$ cat src/rtl/alu_op_sequencer.sv
// alu_op_sequencer: control stage in front of the 8-bit ALU.
// Accepts one operation per req handshake, drives the ALU operands/mode and
// the ee/eo strobes through LOAD -> EXEC* -> READ, captures the bus result
// with its flags, and presents it on the rsp handshake.
// Ports:
//   clk, rst_n                       clock, async active-low reset
//   req_valid/req_ready              request handshake (req_ready is combinational)
//   req_mode, req_a, req_b           operation payload
//   alu_in_a, alu_in_b, alu_mode     registered operands/mode to the ALU
//   alu_ee, alu_eo                   ALU execute / bus output enables
//   alu_bus, alu_carry               ALU result bus and carry flag
//   rsp_valid/rsp_ready              response handshake
//   rsp_data, rsp_zero, rsp_carry    captured result and flags
//   busy                             sequencer is not idle
module alu_op_sequencer #(
  parameter int unsigned DATA_W        = 8,
  parameter int unsigned SETTLE_CYCLES = 1
) (
  input  logic              clk,
  input  logic              rst_n,
  input  logic              req_valid,
  output logic              req_ready,
  input  logic [3:0]        req_mode,
  input  logic [DATA_W-1:0] req_a,
  input  logic [DATA_W-1:0] req_b,
  output logic [DATA_W-1:0] alu_in_a,
  output logic [DATA_W-1:0] alu_in_b,
  output logic [3:0]        alu_mode,
  output logic              alu_ee,
  output logic              alu_eo,
  input  logic [DATA_W-1:0] alu_bus,
  input  logic              alu_carry,
  output logic              rsp_valid,
  input  logic              rsp_ready,
  output logic [DATA_W-1:0] rsp_data,
  output logic              rsp_zero,
  output logic              rsp_carry,
  output logic              busy
);

  localparam int unsigned CNT_W = 4;

  typedef enum logic [2:0] {
    IDLE = 3'd0,
    LOAD = 3'd1,
    EXEC = 3'd2,
    READ = 3'd3,
    DONE = 3'd4
  } state_t;

  state_t            state;
  state_t            next_state;
  logic [CNT_W-1:0]  settle_cnt;
  logic              accept;

  // req_ready must react to rsp_ready in the same cycle for back-to-back issue
  assign req_ready = (state == IDLE) || ((state == DONE) && rsp_ready);
  assign accept    = req_ready && req_valid;

  // State register
  always_ff @(posedge clk or negedge rst_n) begin
    if (!rst_n) state <= IDLE;
    else        state <= next_state;
  end

  // Next-state logic
  always_comb begin
    next_state = state;
    case (state)
      IDLE: if (req_valid) next_state = LOAD;
      LOAD: next_state = (SETTLE_CYCLES == 0) ? READ : EXEC;
      EXEC: if (settle_cnt <= CNT_W'(1)) next_state = READ;
      READ: next_state = DONE;
      DONE: if (rsp_ready) next_state = req_valid ? LOAD : IDLE;
      default: next_state = IDLE;
    endcase
  end

  // Strobes registered from next_state so they align with the state register
  always_ff @(posedge clk or negedge rst_n) begin
    if (!rst_n) begin
      alu_ee    <= 1'b0;
      alu_eo    <= 1'b0;
      rsp_valid <= 1'b0;
      busy      <= 1'b0;
    end else begin
      alu_ee    <= (next_state == LOAD) || (next_state == EXEC) || (next_state == READ);
      alu_eo    <= (next_state == READ);
      rsp_valid <= (next_state == DONE);
      busy      <= (next_state != IDLE);
    end
  end

  // Settle down-counter: loaded in LOAD, counts the EXEC cycles
  always_ff @(posedge clk or negedge rst_n) begin
    if (!rst_n) begin
      settle_cnt <= '0;
    end else if (state == LOAD) begin
      settle_cnt <= CNT_W'(SETTLE_CYCLES);
    end else if ((state == EXEC) && (settle_cnt != '0)) begin
      settle_cnt <= settle_cnt - CNT_W'(1);
    end
  end

  // Operand/mode capture; held stable until the next accepted request
  always_ff @(posedge clk or negedge rst_n) begin
    if (!rst_n) begin
      alu_in_a <= '0;
      alu_in_b <= '0;
      alu_mode <= '0;
    end else if (accept) begin
      alu_in_a <= req_a;
      alu_in_b <= req_b;
      alu_mode <= req_mode;
    end
  end

  // Result capture; zero comes from the captured value, not the ALU flag
  always_ff @(posedge clk or negedge rst_n) begin
    if (!rst_n) begin
      rsp_data  <= '0;
      rsp_zero  <= 1'b0;
      rsp_carry <= 1'b0;
    end else if (state == READ) begin
      rsp_data  <= alu_bus;
      rsp_zero  <= (alu_bus == '0);
      rsp_carry <= alu_carry;
    end
  end

endmodule

$ cat config.mk
export PLATFORM = asap7
export DESIGN_NAME = alu_op_sequencer
export DESIGN_NICKNAME = d
export VERILOG_FILES = /design/src/rtl/alu_op_sequencer.sv
export SDC_FILE = /design/constraint.sdc
export NUM_CORES = 1
export LEC_CHECK = 0
export BUFFER_PORTS_ARGS = -buffer_cell BUFx2_ASAP7_75t_R
export CAP_MARGIN = 15
export CORE_ASPECT_RATIO = 0.7
export CORE_MARGIN = 0.5
export CORE_UTILIZATION = 45
export CORNER = BC
export CTS_CLUSTER_DIAMETER = 50
export CTS_CLUSTER_SIZE = 20
export DETAILED_ROUTE_END_ITERATION = 8
export PLACE_DENSITY = 0.75
export SETUP_SLACK_MARGIN = 50.0
export SLEW_MARGIN = 20
export SYNTH_ARGS = -nofsm -noshare
export SYNTH_HDL_FRONTEND = slang
export SYNTH_SLANG_ARGS = --single-unit
export TNS_END_PERCENT = 50
$ cat constraint.sdc
# times in ps, capacitances in fF
create_clock -name clk -period 160 [get_ports clk]
set_input_delay 0 -clock clk [delete_from_list [all_inputs] [get_ports clk]]
set_output_delay 0 -clock clk [all_outputs]
set_load 5 [all_outputs]
$ cat asap7_excerpts/config.mk
# From asap7/config.mk (excerpt)
# The design's config.mk overrides what is set with ?=.
export DONT_USE_CELLS          = *x1p*_ASAP7* *xp*_ASAP7*
export DONT_USE_CELLS          += SDF* ICG*
export PLACE_DENSITY ?= 0.60
export MIN_ROUTING_LAYER       ?= M2
export MIN_CLK_ROUTING_LAYER   ?= M4
export MAX_ROUTING_LAYER       ?= M7
$ cat asap7_excerpts/tech.lef
# From asap7/lef/asap7_tech_1x_201209.lef (excerpt)
LAYER M1
  TYPE ROUTING ;
  DIRECTION VERTICAL ;
  PITCH 0.036 ;
  WIDTH 0.018 ;
END M1
LAYER M2
  TYPE ROUTING ;
  DIRECTION HORIZONTAL ;
  WIDTH 0.018 ;
  PITCH 0.045 0.036 ;
END M2
LAYER M3
  TYPE ROUTING ;
  DIRECTION VERTICAL ;
  PITCH 0.036 ;
  WIDTH 0.018 ;
END M3
LAYER M4
  TYPE ROUTING ;
  DIRECTION HORIZONTAL ;
  PITCH 0.048 ;
  WIDTH 0.024 ;
END M4
LAYER M5
  TYPE ROUTING ;
  DIRECTION VERTICAL ;
  PITCH 0.048 ;
  WIDTH 0.024 ;
END M5
LAYER M6
  TYPE ROUTING ;
  DIRECTION HORIZONTAL ;
  PITCH 0.064 ;
  WIDTH 0.032 ;
END M6
LAYER M7
  TYPE ROUTING ;
  DIRECTION VERTICAL ;
  PITCH 0.064 ;
  WIDTH 0.032 ;
  TYPE ROUTING ;
  DIRECTION VERTICAL ;
END M7
# From asap7/lef/asap7sc7p5t_28_R_1x_220121a.lef (excerpt)
SITE asap7sc7p5t
  CLASS CORE ;
  SIZE 0.054 BY 0.270 ;
END asap7sc7p5t
$ cat asap7_excerpts/setRC.tcl
# From asap7/setRC.tcl (excerpt)
# kohm/um and fF/um, for estimates until the routed wires are extracted.
set_layer_rc -layer M2 -resistance 4.62311E-02 -capacitance 1.84542E-01
set_layer_rc -layer M3 -resistance 3.63251E-02 -capacitance 1.53955E-01
set_layer_rc -layer M4 -resistance 2.03083E-02 -capacitance 1.89434E-01
set_layer_rc -layer M5 -resistance 1.93005E-02 -capacitance 1.71593E-01
set_layer_rc -layer M6 -resistance 1.18619E-02 -capacitance 1.76146E-01
set_layer_rc -layer M7 -resistance 1.25311E-02 -capacitance 1.47030E-01
set_wire_rc -signal -resistance 3.23151E-02 -capacitance 1.73323E-01
set_wire_rc -clock -resistance 5.13971E-02 -capacitance 1.44549E-01
$ cat asap7_excerpts/cells.lib
/* Parts of the Liberty data used for synthesis and timing (excerpt, values as in the source). It
   holds, for a selection of cell families, the type with the most total area after synthesis (run
   1). It also covers part of the worst setup path after layout (run 1). Delay tables are given for
   some arcs of that path, cut to the rows and columns near its slews and loads. Where several
   tables fit an arc's edges, the slowest sets its delay; tables that set no delay on this path are
   left out. Further tables are examples, with their first few index points only. Units and nominal
   conditions, the same in each file, are given once. Everything else is left out. */
/* asap7/lib/NLDM/asap7sc7p5t_AO_RVT_FF_nldm_211120.lib.gz */
library (asap7sc7p5t_AO_RVT_FF_nldm_211120) {
  delay_model : table_lookup;
  capacitive_load_unit (1,ff);
  leakage_power_unit : "1pW";
  time_unit : "1ps";
  voltage_unit : "1V";
  nom_temperature : 0;
  nom_voltage : 0.77;
  operating_conditions (PVT_0P77V_0C) {
    process : 1;
    temperature : 0;
    voltage : 0.77;
  }
  lu_table_template (delay_template_7x7_x1) {
    variable_1 : input_net_transition;
    variable_2 : total_output_net_capacitance;
  }
  cell (AO21x2_ASAP7_75t_R) {
    area : 0.10206;
    leakage_power () {
      value : 117.924;
    }
    pin (Y) {
      direction : output;
      function : "(A1 * A2) + (B)";
      max_capacitance : 92.16;
      timing () {
        related_pin : "B";
        timing_sense : positive_unate;
        timing_type : combinational;
        when : "(!A1 * A2)";
        cell_rise (delay_template_7x7_x1) {
          index_1 ("5, 10, 20");
          index_2 ("1.44, 2.88, 5.76");
          values ( \
            "11.8225, 14.0856, 18.1421", \
            "13.3961, 15.6574, 19.7166", \
            "15.9764, 18.2653, 22.3374" \
          );
        }
      }
    }
    pin (A1) {
      direction : input;
      capacitance : 0.619635;
    }
    pin (A2) {
      direction : input;
      capacitance : 0.635558;
    }
    pin (B) {
      direction : input;
      capacitance : 0.635811;
    }
  }
}
/* asap7/lib/NLDM/asap7sc7p5t_INVBUF_RVT_FF_nldm_220122.lib.gz */
library (asap7sc7p5t_INVBUF_RVT_FF_nldm_211120) {
  lu_table_template (delay_template_7x7_x1) {
    variable_1 : input_net_transition;
    variable_2 : total_output_net_capacitance;
  }
  cell (BUFx12f_ASAP7_75t_R) {
    area : 0.26244;
    pin (Y) {
      direction : output;
      function : "A";
      max_capacitance : 368.64;
      timing () {
        related_pin : "A";
        timing_sense : positive_unate;
        timing_type : combinational;
        cell_fall (delay_template_7x7_x1) {
          index_1 ("10, 20");
          index_2 ("11.52, 23.04");
          values ( \
            "15.603, 18.5397", \
            "18.6264, 21.5805" \
          );
        }
      }
    }
    pin (A) {
      direction : input;
      capacitance : 2.60175;
    }
  }
  cell (INVx1_ASAP7_75t_R) {
    area : 0.04374;
    leakage_power () {
      value : 32.6162;
    }
    pin (Y) {
      direction : output;
      function : "!A";
      max_capacitance : 46.08;
    }
    pin (A) {
      direction : input;
      capacitance : 0.683716;
    }
  }
}
/* asap7/lib/NLDM/asap7sc7p5t_OA_RVT_FF_nldm_211120.lib.gz */
library (asap7sc7p5t_OA_RVT_FF_nldm_211120) {
  lu_table_template (delay_template_7x7_x1) {
    variable_1 : input_net_transition;
    variable_2 : total_output_net_capacitance;
  }
  cell (OA211x2_ASAP7_75t_R) {
    area : 0.11664;
    pin (Y) {
      direction : output;
      function : "(A1 * B * C) + (A2 * B * C)";
      max_capacitance : 92.16;
      timing () {
        related_pin : "B";
        timing_sense : positive_unate;
        timing_type : combinational;
        when : "(A1 * A2 * C)";
        cell_fall (delay_template_7x7_x1) {
          index_1 ("20, 40, 80");
          index_2 ("1.44, 2.88");
          values ( \
            "30.2822, 33.1619", \
            "37.2423, 40.0897", \
            "48.6831, 51.7503" \
          );
        }
      }
    }
    pin (A1) {
      direction : input;
      capacitance : 0.541166;
    }
    pin (A2) {
      direction : input;
      capacitance : 0.570419;
    }
    pin (B) {
      direction : input;
      capacitance : 0.437017;
    }
    pin (C) {
      direction : input;
      capacitance : 0.447261;
    }
  }
}
/* asap7/lib/NLDM/asap7sc7p5t_SIMPLE_RVT_FF_nldm_211120.lib.gz */
library (asap7sc7p5t_SIMPLE_RVT_FF_nldm_250407) {
  lu_table_template (delay_template_7x7) {
    variable_1 : input_net_transition;
    variable_2 : total_output_net_capacitance;
  }
  cell (AND2x4_ASAP7_75t_R) {
    area : 0.1458;
    pin (Y) {
      direction : output;
      function : "(A * B)";
      max_capacitance : 184.32;
      timing () {
        related_pin : "B";
        timing_sense : positive_unate;
        timing_type : combinational;
        cell_fall (delay_template_7x7) {
          index_1 ("5, 10, 20, 40");
          index_2 ("2.88, 5.76, 11.52");
          values ( \
            "13.4097, 15.6306, 19.4285", \
            "15.0591, 17.2763, 21.0805", \
            "18.1853, 20.4022, 24.2237", \
            "22.8465, 25.1844, 29.1194" \
          );
        }
      }
    }
    pin (A) {
      direction : input;
      capacitance : 1.12829;
    }
    pin (B) {
      direction : input;
      capacitance : 1.0873;
    }
  }
  cell (NOR2x1_ASAP7_75t_R) {
    area : 0.08748;
    cell_leakage_power : 45.8729;
    leakage_power () {
      value : 45.8729;
    }
    pin (Y) {
      direction : output;
      function : "(!A * !B)";
      max_capacitance : 46.08;
      timing () {
        related_pin : "B";
        timing_sense : negative_unate;
        timing_type : combinational;
        cell_rise (delay_template_7x7) {
          index_1 ("5, 10, 20");
          index_2 ("0.72, 1.44, 2.88");
          values ( \
            "5.97304, 7.93538, 11.7201", \
            "7.35075, 9.4301, 13.2457", \
            "9.11875, 11.9025, 16.3684" \
          );
        }
      }
    }
    pin (A) {
      direction : input;
      capacitance : 1.08944;
    }
    pin (B) {
      direction : input;
      capacitance : 1.10419;
    }
  }
}
/* asap7/lib/NLDM/asap7sc7p5t_SEQ_RVT_FF_nldm_220123.lib */
library (asap7sc7p5t_SEQ_RVT_FF_nldm_220123) {
  lu_table_template (delay_template_7x7) {
    variable_1 : input_net_transition;
    variable_2 : total_output_net_capacitance;
  }
  power_lut_template (passive_power_template_7x1) {
    variable_1 : input_transition_time;
  }
  cell (DFFASRHQNx1_ASAP7_75t_R) {
    area : 0.37908;
    leakage_power () {
      value : 190.671;
    }
    pin (QN) {
      direction : output;
      function : "IQN";
      max_capacitance : 46.08;
      timing () {
        related_pin : "CLK";
        timing_sense : non_unate;
        timing_type : rising_edge;
        cell_fall (delay_template_7x7) {
          index_1 ("20, 40");
          index_2 ("1.44, 2.88");
          values ( \
            "44.7739, 51.0991", \
            "48.9207, 55.2367" \
          );
        }
      }
    }
    pin (CLK) {
      direction : input;
      capacitance : 0.503152;
      internal_power () {
        when : "(!D * !RESETN * !SETN * !QN)";
        rise_power (passive_power_template_7x1) {
          index_1 ("5, 10, 20");
          values ( \
            "0.3345, 0.32966, 0.324972" \
          );
        }
      }
    }
    pin (D) {
      direction : input;
      capacitance : 0.623429;
    }
    pin (RESETN) {
      direction : input;
      capacitance : 0.802909;
    }
    pin (SETN) {
      direction : input;
      capacitance : 1.16446;
    }
    ff (IQN,IQNN) {
      clear : "!SETN";
      clocked_on : "CLK";
      next_state : "!D";
      preset : "!RESETN";
    }
  }
}
* Use of the excerpt's cells after synthesis (run 1) *
cells by type
  library cell      number  area (µm²)
  DFFASRHQNx1       40      15.163
  NOR2x1            23      2.012
  AO21x2            19      1.939
  INVx1             40      1.750
  OA211x2           2       0.233
  AND2x4            1       0.146
  other types (18)  53      5.278
  all cells         178     26.521

* Slew, load and delay along the final worst setup path (run 1) *
With extracted wires. A load is pins plus wire; the timer also models wire resistance, so a delay can differ from the table's value at that load.

launch
  path kind = flip-flop to flip-flop
  clock arrival at the launching flip-flop = 38.4 ps

arcs
  library cell  arc        edges         input wire delay (ps)  input slew (ps)  fanout  load (fF)  cell delay (ps)
  DFFASRHQNx1   CLK to QN  rise to fall  0.0                    27.2             3       2.55       50.9
  OA211x2       B to Y     fall to fall  0.3                    25.7             3       2.52       34.4
  AND2x4        B to Y     fall to fall  0.2                    14.0             5       9.80       20.4
  BUFx12f       A to Y     fall to fall  1.3                    17.6             7       14.22      17.7
  NOR2x1        B to Y     fall to rise  2.2                    13.4             1       0.70       7.9
  AO21x2        B to Y     rise to rise  0.1                    10.1             1       0.79       12.4

end of the path
  arrival time = 186.1 ps
  data required time = 186.6 ps
  setup slack = 0.4 ps

==> reports/metrics.cfg, run 1 <==
[detailed_routing]
first_iter_violations = 49
drtPass1Iterations = 3
wl_per_cell_microns = 1.401
via_per_inst = 5.367
postRouteAntennaNets = 0
drc = 0
vias = 2313
wl_microns = 604

[layout]
num-fill-cells = 250
fin_area_sq_um = 43.75
regArea_sq_um = 15.16
multi_input_area_sq_um = 9.550
diodes = 0
fin_nets = 417
area_growth_syn_to_layout_pct = 64.98
drive_gt1_share_pct = 59.22

[grt]
grt_overflow = 0
grt_max_degree = 41
grt_pass1_wl_microns = 988
gr-usage-all-layers_pct = 10.15
first_global_vias = 2246

[sta]
whs_ps = 1.150
slew_headroom_pct = 58.93
min_period_ps = 159.6
skew_ps = 3.582
layout_worst_path_cycle_share_pct = 99.72
hold_viol = 0
setup_viol = 0
slew_viol_final = 0
timing.fmax_mhz = 6267
rsz0062_at_grt = yes
worstMarginPinSlew_ps = 131.4

[clock_network]
clk_latency_ps = 39
cts_buffer_depth = 2
root_buffer = BUFx2
h-tree-depth = 2
cts_tree = built
numClockSinks = 40
clk_transition_reported_paths_ps = 27
cts_buffers = 5

[worst_setup_path]
critPathCaptureType = flip-flop
cp_cell_sequence = OA211x2, AND2x4, BUFx12f, NOR2x1, AO21x2
rrSetupSlack_ps = 0.4
critPathMaxFanout = 7
critPathRequiredTime_ps = 187
rr_worst_depth = 5
reg2reg_to = alu_in_a[4]$_DFFE_PN0P_
crit_family = flip-flops
crit_slowest_cell = DFFASRHQNx1
cpPeakStageDelay_ps = 51
crit_type = reg2reg
cp-start-kind = flip-flop
critPathBufInv = 1
cp.arrival_ps = 186
timing.rr.start = state[1]$_DFF_PN0_

[floorplanning]
dieArea_sq_um = 75.53
row_count = 23
die_h_microns = 7.423
io_pins = 68
die_w_microns = 10.18
start_util_pct = 46.80
core_sq_um = 56.67

[pwr]
swShare_pct = 40.17
internal_power_mw = 1.402
p_seq_share_pct = 31.0
p_per_area_nw_per_um2 = 53560
p_leak_nw = 22.49
p_comb_share_pct = 60.2
vdd_drop_max_uv = 24360
p_sw_uw = 941.3
clockPowerShare_pct = 8.8
p_total_mw = 2.344

[logic_synthesis]
seq_area_frac_synth_pct = 57.17
synth_area_leaders = DFFASRHQNx1 (57%), NOR2x1 (7.6%), AO21x2 (7.3%), INVx1 (6.6%), AND2x2 (3.3%)
yosysTopAreaCell = DFFASRHQNx1
synthesis.area_sq_um = 26.52
synth.top_cell.area_share_pct = 57.17
synth-xor-area-share_pct = 0.6047
synth_comb_area_leader = simple AND/OR/NAND/NOR gates
yosys_most_used_dff = DFFASRHQNx1
synth_seq_cells = 40
yosys_warnings = 1
synth_simple_gate_area_share_pct = 18.64
synthDistinctLibCells = 24
synthCells = 178
async_flop_share_pct = 100.0
syn_area_per_cell_sq_um = 0.1490
synth_compound_area_share_pct = 13.47
synth_adder_area_share_pct = 0

[run_status]
status = finished, final reports clean

[run]
cap_viol_max_count = 0

[min_path]
min_to = rsp_zero$_DFFE_PN0P_
min_from = alu_bus[3]
hold_path.class = in2reg
min_path_cells = 5

[placed_design]
place_congestion = 0.5217
place_area_sq_um = 34.61
dpl.hpwl_microns = 345.5
port-buffer-count = 67

tightest hold or removal path, cell delays in order:
cell    delay (ps)
BUFx2           10
BUFx2           12
OR5x1           13
NOR2x1           6
AO21x1          13
power groups by stage:
stage	registers (mW)	clock network, mW	logic, mW
2_1_floorplan	0.712	0	0.909
3_5_place_dp	0.720	0	1.17
6_report	0.726	0.206	1.41
4_1_cts	0.715	0.207	1.30
3_3_place_gp	0.721	0	1.15
5_1_grt	0.734	0.217	1.45
Yosys cell counts, drive strengths merged, types with 2 or more instances:
master / count
DFFASRHQN: 40
INV: 40
AO21: 29
NOR2: 23
AND2: 11
BUF: 7
AND3: 5
OA21: 4
AND4: 3
OR2: 3
OR3: 3
NAND2: 2
OA211: 2
layer usage:
layer  vias to the layer above  part of all wire [%]  wire length [microns]  track usage (%)
M1                         916                     -                      -                -
M2                        1218                    36                    215            23.42
M3                         146                    51                    310            20.64
M4                          33                    10                     62            3.518
M5                           0                   2.3                     14            2.178
M6                           0                     0                      0                0
M7                           -                     0                      0                0
worst max-delay path by stage:
stage | startpoint | to | slack (ps) | cells after the start
4_1_cts | rsp_valid$_DFF_PN0_ | alu_in_b[1]$_DFFE_PN0P_ | 1 | 5
3_3_place_gp | rsp_valid$_DFF_PN0_ | alu_mode[1]$_DFFE_PN0P_ | 4 | 5
3_5_place_dp | rsp_valid$_DFF_PN0_ | alu_mode[1]$_DFFE_PN0P_ | 1 | 5
5_1_grt | rsp_valid$_DFF_PN0_ | alu_in_a[4]$_DFFE_PN0P_ | -2 | 5
2_1_floorplan | state[1]$_DFF_PN0_ | alu_in_a[7]$_DFFE_PN0P_ | -9 | 6
6_report | state[1]$_DFF_PN0_ | alu_in_a[4]$_DFFE_PN0P_ | 0.4 | 5
through the flow:
| stage | instances | setup WS (ps) | TNS [ps] | utilization (%) |
|---|---|---|---|---|
| after global routing | 431 | -1.771 | -8.906 | 77.21 |
| after global placement | 333 | 3.786 | 0 | 61.08 |
| after CTS | 429 | 1.182 | 0 | 75.38 |
| final | 431 | 0.4442 | 0 | 77.21 |
| after detailed placement | 333 | 1.346 | 0 | 61.08 |
| after floorplan | 217 | -8.994 | -195.8 | - |
flip-flops by register name (all words and copies together), names as in the netlist:
| signal | count |
|---|---|
| rsp_valid | 1 |
| rsp_zero | 1 |
| rsp_carry | 1 |
| alu_eo | 1 |
| busy | 1 |
| alu_ee | 1 |
| alu_mode | 4 |
| alu_in_b | 8 |
| rsp_data | 8 |
| settle_cnt | 4 |
| state | 2 |
| alu_in_a | 8 |
final cells by class:
cell class	count	share of cell area (%)
clock buffers	7	1.400
clock inverters	1	0.1999
inverters	40	4.065
multi-input cells	91	21.83
flip-flops and latches	40	34.66
well taps	46	3.066
tie cells	40	3.999
repair buffers	166	30.79
layout by cell type (no fill, tap or decap), types with 5 or more instances in the layout:
| master | count |
|---|---|
| BUFx2 | 124 |
| DFFASRHQNx1 | 40 |
| TIEHIx1 | 40 |
| BUFx3 | 40 |
| INVx1 | 39 |
| AO21x2 | 19 |
| NOR2x1 | 14 |
| AO21x1 | 10 |
| AND2x2 | 9 |
| NOR2x2 | 9 |
| BUFx6f | 5 |
repair_timing:
action                                 CTS  global route
pin swaps                                5             5
resized for setup                       20            41
hold buffers                            84             1
gates cloned                             2             0
endpoints found under the hold margin   72             2
setup buffers                            2             1
setup endpoints to repair               73            75
logic make-up (layout without fill, tap and decap cells):
group / Yosys count / in the layout
AND/OR/NAND/NOR: 53 / 54
buffers and inverters: 47 / 214
flip-flops: 40 / 40
AO/OA/AOI/OAI: 36 / 36
other: 1 / 40
XOR/XNOR: 1 / 1
(Power assumes the default switching activity.)
==> run 2: changes to the inputs <==
--- a/config.mk
+++ b/config.mk
@@ -5,16 +5,16 @@
 export SDC_FILE = /design/constraint.sdc
 export NUM_CORES = 1
 export LEC_CHECK = 0
-export BUFFER_PORTS_ARGS = -buffer_cell BUFx2_ASAP7_75t_R
 export CAP_MARGIN = 15
 export CORE_ASPECT_RATIO = 0.7
 export CORE_MARGIN = 0.5
 export CORE_UTILIZATION = 45
 export CORNER = BC
+export CTS_BUF_LIST = BUFx8_ASAP7_75t_R
 export CTS_CLUSTER_DIAMETER = 50
 export CTS_CLUSTER_SIZE = 20
 export DETAILED_ROUTE_END_ITERATION = 8
-export PLACE_DENSITY = 0.75
+export DONT_BUFFER_PORTS = 1
 export SETUP_SLACK_MARGIN = 50.0
 export SLEW_MARGIN = 20
 export SYNTH_ARGS = -nofsm -noshare
==> reports/metrics.cfg, run 2 (same netlist as run 1, synthesis figures left out) <==
[run_status]
status = finished, final reports clean

[layout]
num-fill-cells = 271  ; +8.4%
fin_nets = 356  ; -15%
layout_commonest_cell = BUFx2
drive_gt1_share_pct = 51.23  ; -8.0 points
fin_cells = 370  ; -14%
area_growth_syn_to_layout_pct = 47.22
post-route-util_pct = 68.90  ; -8.3 points
final_cell_mix = BUFx2 (91), INVx1 (41), DFFASRHQNx1 (40), TIEHIx1 (40), AO21x2 (19)
diodes = 0  ; unchanged
multi_input_area_sq_um = 9.594  ; +0.46%
reg_top3 = alu_in_a x8, alu_in_b x8, rsp_data x8
regArea_sq_um = 15.16  ; unchanged

[placed_design]
dp_cells = 268  ; -20%
pre_cts_slack_ps = 5.188  ; +3.842 ps
port-buffer-count = 0  ; -100%
place_congestion = 0.5569  ; +6.7%
dpl.hpwl_microns = 343  ; -0.72%

[floorplanning]
dieArea_sq_um = 75.53  ; unchanged
io_pins = 68  ; unchanged
row_count = 23  ; unchanged
die_w_microns = 10.18  ; unchanged
core_sq_um = 56.67  ; unchanged
die_h_microns = 7.423  ; unchanged
start_util_pct = 46.80  ; unchanged

[grt]
top_usage_layer = M2
use_m4_pct = 3.024  ; -0.49 points
use_m3_pct = 19.16  ; -1.5 points
grt_max_degree = 41  ; unchanged
use_m2_pct = 19.16  ; -4.3 points
gr-usage-all-layers_pct = 8.875  ; -1.3 points
grt_overflow = 0  ; unchanged
grt_pass1_wl_microns = 864  ; -13%
first_global_vias = 2066  ; -8.0%

[worst_setup_path]
timing.rr.start = state[1]$_DFF_PN0_
crit_start = state[1]$_DFF_PN0_
critPathCaptureType = flip-flop
critPathMaxFanout = 5  ; -2
endpoint = alu_in_b[0]$_DFFE_PN0P_
crit_type = reg2reg
rr_worst_depth = 5  ; unchanged
reg2reg_to = alu_in_b[0]$_DFFE_PN0P_
cp.arrival_ps = 177  ; -9 ps
rrSetupSlack_ps = 5  ; +5 ps
critPathRequiredTime_ps = 183  ; -4 ps
cp-start-kind = flip-flop

[min_path]
hold_path.class = in2reg

[sta]
rsz0062_at_grt = yes
setup_tns_ps = 0  ; unchanged
slew_viol_final = 0  ; unchanged
min_period_ps = 154.5  ; -5.024 ps
worstMarginPinSlew_ps = 129.5  ; -1.935 ps
skew_ps = 1.421  ; -2.161 ps
slew_headroom_pct = 59.53  ; +0.60 points
setup_viol = 0  ; unchanged
layout_worst_path_cycle_share_pct = 96.58  ; -3.1 points
hold_viol = 0  ; unchanged
post-route-worst-setup-slack_ps = 5.468  ; +5.024 ps
timing.fmax_mhz = 6471  ; +3.3%

[detailed_routing]
drtPass1Iterations = 2  ; -1
drc = 0  ; unchanged
first_iter_violations = 35  ; -29%
postRouteAntennaNets = 0  ; unchanged
wl_microns = 538  ; -11%
wl_per_cell_microns = 1.454  ; +3.8%
vias = 2065  ; -11%
via_per_inst = 5.581  ; +4.0%

[pwr]
p_per_area_nw_per_um2 = 55640  ; +3.9%
p_total_mw = 2.172  ; -7.3%
p_leak_nw = 19.21  ; -15%
vdd_drop_max_uv = 24420  ; +0.25%

[run]
cap_viol_max_count = 0  ; unchanged

[clock_network]
clk_latency_ps = 36  ; -3 ps
clk_transition_reported_paths_ps = 12  ; -15 ps
numClockSinks = 40  ; unchanged
cts_buffers = 5  ; unchanged
cts_buffer_depth = 2  ; unchanged
root_buffer = BUFx8
cts_tree = built
h-tree-depth = 2  ; unchanged

[run 2: area by class of cell]
cell class,count,area share (%)
clock buffers,6,2.689
tie cells,40,4.481
clock inverters,2,0.2240
multi-input cells,91,24.57
flip-flops and latches,40,38.83
well taps,46,3.435
repair buffers,105,21.25
inverters,40,4.518
[run 2: how the worst min path moves through the flow]
stage / startpoint / to / cells past startpoint
after global placement: rst_n / rsp_data[3]$_DFFE_PN0P_ / 0
final: alu_bus[6] / rsp_data[6]$_DFFE_PN0P_ / 4
after global routing: req_mode[0] / alu_mode[0]$_DFFE_PN0P_ / 4
after floorplan: rst_n / alu_ee$_DFF_PN0_ / 0
after detailed placement: rst_n / rsp_data[3]$_DFFE_PN0P_ / 0
after CTS: alu_bus[6] / rsp_data[6]$_DFFE_PN0P_ / 4
[run 2: per-stage QoR]
step	instance area, sq um	hold slack (ps)
after floorplan	28.23	-16.90
after global placement	29.96	-16.38
final	39.05	1.026
after global routing	39.05	0.5117
after detailed placement	29.96	-16.52
after CTS	38.02	0.6877
[run 2: power by group]
| group | switching (mW) | leakage (nW) | internal [mW] |
|---|---|---|---|
| Clock | 0.123 | 0.946 | 0.172 |
| Sequential | 0.123 | 4.53 | 0.605 |
| Combinational | 0.645 | 13.7 | 0.505 |
| Total | 0.891 | 19.2 | 1.28 |
[run 2: worst max-delay path: stages (launching register included)]
cell	delay, ps
DFFASRHQNx1	45
OA211x2	36
AND2x4	19
BUFx6f	17
NOR2x1	8
AO21x2	13
[run 2: per-layer routing]
layer	part of all wire (%)	up-vias	wire length (microns)
M1	-	794	-
M4	8.0	40	43
M7	0	-	0
M5	2.8	0	15
M2	36	1107	192
M3	53	124	287
M6	0	0	0
[run 2: repair_timing]
item / in CTS / in global routing
endpoints found under the setup margin: 42 / 43
hold buffers: 89 / 0
resized for setup: 7 / 13
gates cloned: 0 / 3
pin swaps: 2 / 2
setup buffers: 2 / 0
endpoints found under the hold margin: 74 / 0
==> run 3: changes to the inputs <==
--- a/config.mk
+++ b/config.mk
@@ -15,8 +15,9 @@
 export CTS_CLUSTER_SIZE = 20
 export DETAILED_ROUTE_END_ITERATION = 8
 export DONT_BUFFER_PORTS = 1
+export REMOVE_ABC_BUFFERS = 1
 export SETUP_SLACK_MARGIN = 50.0
-export SLEW_MARGIN = 20
+export SLEW_MARGIN = 10
 export SYNTH_ARGS = -nofsm -noshare
 export SYNTH_HDL_FRONTEND = slang
 export SYNTH_SLANG_ARGS = --single-unit
==> reports/metrics.cfg, run 3 (same netlist as run 1, synthesis figures left out) <==
[worst_setup_path]
cp_cell_sequence = OA211x2, AND2x4, BUFx6f, OR2x6, OR2x2
critPathBufInv = 1  ; unchanged
critPathRequiredTime_ps = 183  ; about the same
crit_family = flip-flops
cpPeakStageDelay_ps = 49  ; +4 ps
rrSetupSlack_ps = 4  ; about the same
reg2reg_to = busy$_DFF_PN0_
crit_slowest_cell = DFFASRHQNx1
cp.arrival_ps = 179  ; +2 ps
timing.rr.start = rsp_valid$_DFF_PN0_
crit_type = reg2reg
cp-start-kind = flip-flop
critPathCaptureType = flip-flop
rr_worst_depth = 5  ; unchanged
critPathMaxFanout = 8  ; +3

[clock_network]
root_buffer = BUFx8
ctsHoldBuffers = 85  ; -4.5%
clk_transition_reported_paths_ps = 11  ; about the same
cts_buffer_depth = 2  ; unchanged
h-tree-depth = 2  ; unchanged
clk_latency_ps = 35  ; about the same
cts_buffers = 5  ; unchanged
numClockSinks = 40  ; unchanged
cts_tree = built

[min_path]
min_from = req_valid
hold_path.class = in2reg
min_to = alu_mode[3]$_DFFE_PN0P_
min_path_cells = 2  ; -2

[layout]
final_cell_mix = BUFx2 (85), INVx1 (41), DFFASRHQNx1 (40), TIEHIx1 (40), NOR2x1 (22)
drive_gt1_share_pct = 47.32  ; -3.9 points
area_growth_syn_to_layout_pct = 42.06
reg_top3 = alu_in_a x8, alu_in_b x8, rsp_data x8
regArea_sq_um = 15.16  ; unchanged
diodes = 0  ; unchanged
multi_input_area_sq_um = 8.777  ; -8.5%
post-route-util_pct = 66.48  ; -2.4 points
num-fill-cells = 299  ; +10%
layout_commonest_cell = BUFx2
fin_nets = 350  ; -1.7%

[grt]
gr-usage-all-layers_pct = 9.155  ; +0.28 points
first_global_vias = 2104  ; +1.8%
grt_max_degree = 41  ; unchanged
grt_pass1_wl_microns = 880  ; +1.9%
grt_overflow = 0  ; unchanged

[pwr]
vdd_drop_max_uv = 22040  ; -9.8%
p_per_area_nw_per_um2 = 55110  ; -0.95%
p_total_mw = 2.076  ; -4.4%
p_leak_nw = 18.19  ; -5.3%

[detailed_routing]
postRouteAntennaNets = 0  ; unchanged
wl_per_cell_microns = 1.477  ; +1.5%
vias = 1960  ; -5.1%
drtPass1Iterations = 4  ; +2
via_per_inst = 5.399  ; -3.3%
first_iter_violations = 17  ; -51%
drc = 0  ; unchanged
wl_microns = 536  ; -0.37%

[sta]
slew_headroom_pct = 60.61  ; +1.1 points
skew_ps = 1.289  ; -0.1321 ps
setup_tns_ps = 0  ; unchanged
worstMarginPinSlew_ps = 126.1  ; -3.444 ps
layout_worst_path_cycle_share_pct = 97.27  ; +0.69 points
rsz0062_at_grt = yes
post-route-worst-setup-slack_ps = 4.365  ; -1.103 ps
setup_viol = 0  ; unchanged
min_period_ps = 155.6  ; +1.103 ps
hold_viol = 23  ; +23
whs_ps = -15.80  ; -16.82 ps
timing.fmax_mhz = 6425  ; -0.71%
slew_viol_final = 0  ; unchanged

[placed_design]
pre_cts_slack_ps = 5.663  ; +0.4752 ps
place_congestion = 0.5626  ; +1.0%
port-buffer-count = 0  ; unchanged
dpl.hpwl_microns = 335.4  ; -2.2%

[floorplanning]
start_util_pct = 46.80  ; unchanged
row_count = 23  ; unchanged
io_pins = 68  ; unchanged
die_h_microns = 7.423  ; unchanged
dieArea_sq_um = 75.53  ; unchanged
core_sq_um = 56.67  ; unchanged
die_w_microns = 10.18  ; unchanged

[run]
cap_viol_max_count = 0  ; unchanged

[run_status]
violations = hold timing
status = finished, violations left

run 3: worst max-delay path by stage:
stage | cells after the start | end | slack (ps) | from
floorplan | 4 | busy$_DFF_PN0_ | -26 | state[0]$_DFF_PN0_
global placement | 5 | alu_in_b[6]$_DFFE_PN0P_ | 8 | rsp_valid$_DFF_PN0_
detailed placement | 5 | alu_in_a[3]$_DFFE_PN0P_ | 6 | rsp_valid$_DFF_PN0_
CTS | 5 | busy$_DFF_PN0_ | 5 | state[1]$_DFF_PN0_
global route | 5 | alu_in_b[0]$_DFFE_PN0P_ | 2 | state[1]$_DFF_PN0_
finish | 5 | busy$_DFF_PN0_ | 4 | rsp_valid$_DFF_PN0_
run 3: what timing repair did:
action	CTS	global route
setup buffers	3	1
resized for setup	5	1
endpoints found under the setup margin	42	42
cloned	0	0
endpoints found under the hold margin	74	7
pin swaps	5	1
run 3: metal layers:
layer  GRT usage (%)  wire length (microns)  part of all wire [%]
M7                 0                      0                     0
M6                 0                      0                     0
M5             3.127                     30                   5.6
M4             3.299                     44                   8.2
M3             20.23                    292                    54
M2             17.88                    169                    32
run 3: stage by stage:
step / cells / instance area (sq um)
global placement: 267 / 29.87
CTS: 362 / 37.53
finish: 363 / 37.67
global route: 363 / 37.67
floorplan: 210 / 27.34
detailed placement: 267 / 29.87
run 3: final cells by class:
type | instances | area share [%]
tie | 40 | 4.644
tap | 46 | 3.560
multi-input combinational | 90 | 23.30
inverter | 40 | 4.644
clock buffer | 5 | 2.322
timing repair buffer | 100 | 21.01
clock inverter | 2 | 0.2709
sequential | 40 | 40.25
run 3: where the power goes:
part	switching (mW)	leakage, nW	internal [mW]
logic	0.617	12.8	0.481
clock network	0.120	0.810	0.145
registers	0.109	4.53	0.605
